==> src/rtl/fa_serial_ctrl.sv <==
// -----------------------------------------------------------------------------
// fa_serial_ctrl
//
// Bit-serial adder controller. A single one-bit full-adder slice is time-shared
// to add two WIDTH-bit operands, one bit per clock, LSB first.
//
//   s  = x ^ y ^ c
//   co = x&y | y&c | x&c
//
// A requester pulses start while the block is idle, waits for the one-cycle
// done pulse, then reads sum/cout. sum/cout hold the last completed result
// until the next completion or reset. Partial results are never visible.
//
// Timing (WIDTH=8): start accepted at edge 0 -> busy for WIDTH cycles -> done
// for one cycle -> idle. Back-to-back operations take WIDTH+2 cycles.
//
// Parameters:
//   WIDTH  operand/result width in bits, legal range 2..32
//
// Ports:
//   clk    rising-edge clock
//   rst    synchronous active-high reset
//   start  request, sampled only while idle
//   a, b   operands, captured on an accepted start
//   cin    carry-in, captured on an accepted start
//   sub    (SERIAL_SUB_EN only) subtract request, captured with start
//   busy   high while the serial add is running
//   done   one-cycle pulse, sum/cout valid from this cycle on
//   sum    last completed sum
//   cout   last completed carry-out (in subtract mode: 1 = no borrow)
//
// Configuration macro:
//   SERIAL_SUB_EN  when defined, adds the sub port and a subtract mode that
//                  computes a - b as a + ~b + 1. Undefined: add-only.
// -----------------------------------------------------------------------------
module fa_serial_ctrl #(
  parameter int WIDTH = 8
) (
  input  logic             clk,
  input  logic             rst,
  input  logic             start,
  input  logic [WIDTH-1:0] a,
  input  logic [WIDTH-1:0] b,
  input  logic             cin,
`ifdef SERIAL_SUB_EN
  input  logic             sub,
`endif
  output logic             busy,
  output logic             done,
  output logic [WIDTH-1:0] sum,
  output logic             cout
);

  // Counter wide enough to hold WIDTH-1 with headroom; it never passes WIDTH-1.
  localparam int CW = $clog2(WIDTH) + 1;
  localparam logic [CW-1:0] LAST = CW'(WIDTH - 1);

  typedef enum logic [1:0] {
    IDLE = 2'd0,
    RUN  = 2'd1,
    DONE = 2'd2
  } state_t;

  state_t           state;
  logic [WIDTH-1:0] sa;      // operand A shift register, LSB is the live bit
  logic [WIDTH-1:0] sb;      // operand B (or ~B) shift register
  logic [WIDTH-1:0] ps;      // partial sum, filled from the MSB end
  logic             carry;   // carry between successive slice evaluations
  logic [CW-1:0]    cnt;     // index of the bit being added this cycle

  // Shared one-bit full-adder slice.
  logic slice_s;
  logic slice_co;

  // Values loaded into the datapath when a start is accepted.
  logic [WIDTH-1:0] load_b;
  logic             load_c;

  // NOTE: combinational blocks use blocking assignments and give every output
  // a value on every path, so no latch can be inferred.
  always_comb begin
    slice_s  = sa[0] ^ sb[0] ^ carry;
    slice_co = (sa[0] & sb[0]) | (sb[0] & carry) | (sa[0] & carry);
  end

  always_comb begin
    load_b = b;
    load_c = cin;
`ifdef SERIAL_SUB_EN
    // Two's-complement subtract: a - b = a + ~b + 1, so the carry-in is forced.
    if (sub) begin
      load_b = ~b;
      load_c = 1'b1;
    end
`endif
  end

  // Whole controller in one clocked block: state, datapath and registered
  // outputs move together, so busy/done always match the state they describe.
  // NOTE: sequential state uses non-blocking assignments only, so every
  // right-hand side sees the pre-edge value regardless of statement order.
  always_ff @(posedge clk) begin
    if (rst) begin
      // NOTE: every register here is a small flop bank, not a memory array,
      // so all of it is reset; an aborted operation leaves nothing behind.
      state <= IDLE;
      sa    <= '0;
      sb    <= '0;
      ps    <= '0;
      carry <= 1'b0;
      cnt   <= '0;
      busy  <= 1'b0;
      done  <= 1'b0;
      sum   <= '0;
      cout  <= 1'b0;
    end else begin
      unique case (state)
        IDLE: begin
          done <= 1'b0;
          if (start) begin
            sa    <= a;
            sb    <= load_b;
            carry <= load_c;
            cnt   <= '0;
            state <= RUN;
            busy  <= 1'b1;
          end
        end

        RUN: begin
          // Sum bit enters at the MSB; after WIDTH shifts bit 0 of the
          // operands has reached bit 0 of ps.
          ps    <= {slice_s, ps[WIDTH-1:1]};
          sa    <= {1'b0, sa[WIDTH-1:1]};
          sb    <= {1'b0, sb[WIDTH-1:1]};
          carry <= slice_co;
          if (cnt == LAST) begin
            // Publish including the bit computed this cycle; cnt is parked at
            // zero so it never exceeds WIDTH-1.
            sum   <= {slice_s, ps[WIDTH-1:1]};
            cout  <= slice_co;
            cnt   <= '0;
            state <= DONE;
            busy  <= 1'b0;
            done  <= 1'b1;
          end else begin
            cnt <= cnt + 1'b1;
          end
        end

        DONE: begin
          // Unconditional: start is not looked at here, so done is one cycle.
          state <= IDLE;
          done  <= 1'b0;
        end

        default: begin
          state <= IDLE;
          busy  <= 1'b0;
          done  <= 1'b0;
        end
      endcase
    end
  end

endmodule

==> config.mk <==
export PLATFORM = asap7
export DESIGN_NAME = fa_serial_ctrl
export DESIGN_NICKNAME = d
export VERILOG_FILES = /design/src/rtl/fa_serial_ctrl.sv
export SDC_FILE = /design/constraint.sdc
export NUM_CORES = 1
export LEC_CHECK = 0
export BUFFER_PORTS_ARGS = -buffer_cell BUFx4_ASAP7_75t_R
export CAP_MARGIN = 10
export CELL_PAD_IN_SITES_DETAIL_PLACEMENT = 1
export CELL_PAD_IN_SITES_GLOBAL_PLACEMENT = 1
export CORE_ASPECT_RATIO = 2
export CORE_MARGIN = 3
export CORE_UTILIZATION = 49
export CORNER = BC
export DETAILED_ROUTE_END_ITERATION = 8
export GPL_ROUTABILITY_DRIVEN = 0
export HOLD_SLACK_MARGIN = 10.0
export PLACE_DENSITY = 0.94
export SETUP_SLACK_MARGIN = 30.0
export SYNTH_ARGS = -nofsm -noshare
export SYNTH_HDL_FRONTEND = slang
export SYNTH_SLANG_ARGS = --single-unit
==> constraint.sdc <==
# times in ps, capacitances in fF
create_clock -name clk -period 262 [get_ports clk]
set_clock_uncertainty 20 [all_clocks]
set_input_delay 39.3 -clock clk [delete_from_list [all_inputs] [get_ports clk]]
set_output_delay 39.3 -clock clk [all_outputs]
set_load 0.5 [all_outputs]
==> results.toml <==
[logic_synthesis]
yosys.area.top_type = "DFFHQNx1_ASAP7_75t_R"
synth-main-ff-cell = "DFFHQNx1_ASAP7_75t_R"
synth_comb_area_leader = "compound AO/OA/AOI/OAI gates"
syn-instance-count = 202
async_flop_share_pct = 0
yosys-top-cells-count = "41 x DFFHQNx1_ASAP7_75t_R, 28 x INVx1_ASAP7_75t_R, 24 x NAND2x1_ASAP7_75t_R, 20 x OA21x2_ASAP7_75t_R, 19 x OA211x2_ASAP7_75t_R"
ys_seq_area_share_pct = 42.71
synthSimpleGateAreaFrac_pct = 13.65
synthesis.nets = 223
synth_top_area_share_pct = 42.71
post_synth_num_cell_types = 27
synthTopCellsByArea = "DFFHQNx1_ASAP7_75t_R 43%, AOI221x1_ASAP7_75t_R 10%, OA211x2_ASAP7_75t_R 7.9%, NAND2x1_ASAP7_75t_R 7.5%, OA21x2_ASAP7_75t_R 7.3%"
post-synth-top-count-cell = "DFFHQNx1_ASAP7_75t_R"
synth_seq_cells = 41
synth_xor_xnor_area_share_pct = 0
yosys_warnings = 1
syn-cell-area_um2 = 27.99
synth-compound-area-share_pct = 31.88
syn_avg_cell_area_um2 = 0.1386
synth_fa_ha_area_share_pct = 0.7292

[timing]
min_period_over_period_pct = 79.97
min_period_ps = 209.5
setup_tns_final_ps = 0
rsz0062_at_grt = "false"
timing.max_slew.rel_slack_pct = 69.10
finalMaxSlewViolations = 0
worstMarginPinSlew_ps = 98.88
hold_ws_ps = 14.25
highest_clock_rate_mhz = 4772
setup_violations = 0
report.final.hold_viol_count = 0

[floorplan]
design.core.area_um2 = 54.30
die_width_um = 11.34
die_area_um2 = 189.3
die-height_um = 16.69
boundaryPins = 31
std_cell_rows = 38
floorplan.initialDensity_pct = 51.56

[setup_path]
worstSetupPathType = "reg -> reg"
critPathLaunchType = "flop"
cp-startpoint = "state[0]$_SDFFE_PP0P_"
worst-endpoint-required_ps = 270
worst_setup_path_end_kind = "flop"
timing.reg2reg.setup_slack_ps = 52
r2r_start = "state[0]$_SDFFE_PP0P_"
arrival_ps = 218
crit_fanout = 18
timing.rr.end = "carry$_SDFFE_PP0P_"
reg2regPathDepth = 4
cp-endpoint = "carry$_SDFFE_PP0P_"

[routing]
dr.pass1.iters = 4
vias_per_cell = 5.966
drt-total-wl_um = 645
wl_per_cell_um = 2.022
ant_nets = 0
drt_drc_violations_left = 0
drt_first_iter_violations = 83
routed-via-count = 1903

[power]
vdd.ir_drop.worst_mv = 5.609
cellPowerDensity_nw_per_um2 = 13670
power.leakage_nw = 18.72

[placed_design]
detailed_place.area_um2 = 31.97
port_buffers = 30
detailed_place_hpwl_um = 417.9

[clocking]
clockRootBuffer = "BUFx2_ASAP7_75t_R"
cts.sinks = 41
tritoncts = "built"
clkLatencyLatePin_ps = 40
clockBufferDepth = 2
worst_setup_hold_path_clk_slew_ps = 28
post_cts.resized_instances = 0
tritoncts.num_buffers = 5
h_tree_depth = 2
cts_hold_buffers = 15
postCtsSetupRepairBufs = 0

[cells_and_area]
stdcell_area_um2 = 33.69
area_growth_pct = 20.36
layout-drive-gt1-share_pct = 42.80
antenna_cells = 0
net_count_of_the_finished_layout = 264
utilization_pct = 62.06

[hold_path]
hold_path_class = "in -> reg"

[global_routing]
grt.overflow.total = 0
grt_start_max_net_pins = 26
grt_pass1_wl_um = 1006
global_route.usage.total_pct = 4.177
grt_pass1_vias = 1962

[run]
maxCapViolCount = 0

[status]
status = "finished clean"
-- cells by family after synthesis --
| logic type | count (synthesis) |
|---|---|
| AOI/OAI and AO/OA | 70 |
| buffers and inverters | 47 |
| adders and majority gates | 1 |
| and+or+nand+nor | 43 |
| DFF | 41 |
-- placed cells by master, fill, tap and decap left out --
cell / count
OR3x1_ASAP7_75t_R: 3
DFFHQNx1_ASAP7_75t_R: 41
AO21x1_ASAP7_75t_R: 11
OAI21x1_ASAP7_75t_R: 2
AOI211x1_ASAP7_75t_R: 2
AOI21x1_ASAP7_75t_R: 1
AND3x1_ASAP7_75t_R: 4
AO33x2_ASAP7_75t_R: 1
BUFx4f_ASAP7_75t_R: 1
FAx1_ASAP7_75t_R: 1
OR2x2_ASAP7_75t_R: 1
BUFx2_ASAP7_75t_R: 22
NAND2x1_ASAP7_75t_R: 24
AOI221x1_ASAP7_75t_R: 14
AND2x2_ASAP7_75t_R: 2
INVx2_ASAP7_75t_R: 1
INVx1_ASAP7_75t_R: 28
OA211x2_ASAP7_75t_R: 19
NOR2x1_ASAP7_75t_R: 6
OA21x2_ASAP7_75t_R: 20
AND4x1_ASAP7_75t_R: 1
OR2x4_ASAP7_75t_R: 1
INVx3_ASAP7_75t_R: 1
BUFx4_ASAP7_75t_R: 30
OR4x1_ASAP7_75t_R: 1
BUFx3_ASAP7_75t_R: 5
-- report_power, final --
group	switching, mW	internal, mW	total (mW)
Clock	0.0765	0.0399	0.116
Sequential	0.00950	0.250	0.260
Combinational	0.0406	0.0435	0.0842
-- layer usage --
layer	wire (µm)	part of all wire (%)	vias to the layer above	track usage [%]
M1	-	-	770	-
M2	217	34	1045	7.362
M3	337	52	71	8.749
M4	73	11	17	2.886
M5	17	2.6	0	1.323
M6	0	0	0	0
M7	0	0	-	0
-- worst min-delay path by stage --
stage	start	end	slack, ps	cells after the start
floorplan	carry$_SDFFE_PP0P_	carry$_SDFFE_PP0P_	19	1
global placement	carry$_SDFFE_PP0P_	carry$_SDFFE_PP0P_	20	1
detailed placement	done$_SDFFE_PP0P_	done$_SDFFE_PP0P_	20	1
CTS	cin	carry$_SDFFE_PP0P_	11	4
global route	b[1]	sb[1]$_SDFFE_PP0P_	12	4
finish	rst	cnt[1]$_SDFFE_PP0P_	14	3
-- final cells by class --
| class | count | area, µm² |
|---|---|---|
| clock buffers | 7 | 0.5540 |
| fillers | 406 | 20.60 |
| inverters | 30 | 1.356 |
| multi-input cells | 114 | 12.95 |
| flip-flops and latches | 41 | 11.96 |
| well taps | 76 | 2.216 |
| repair buffers | 51 | 4.666 |
-- critical path, stage by stage (launching register included) --
cell,delay (ps)
DFFHQNx1_ASAP7_75t_R,64
INVx3_ASAP7_75t_R,22
OA21x2_ASAP7_75t_R,38
OA211x2_ASAP7_75t_R,37
AOI211x1_ASAP7_75t_R,11
-- per-stage QoR --
step           setup slack (ps)  cells  total power, mW
2_1_floorplan             79.09    202           0.3314
3_3_place_gp              50.21    296           0.3442
3_5_place_dp              47.47    296           0.3459
4_1_cts                   57.57    318           0.4580
5_1_grt                   48.16    319           0.4732
6_report                  52.47    319           0.4605
-- state kept, by name, summed over array words and instances, names as in the netlist --
signal  count
sa          8
sb          8
sum         8
ps          7
cnt         4
state       2
busy        1
carry       1
cout        1
done        1
No activity file was read; power rests on OpenSTA's default activity.
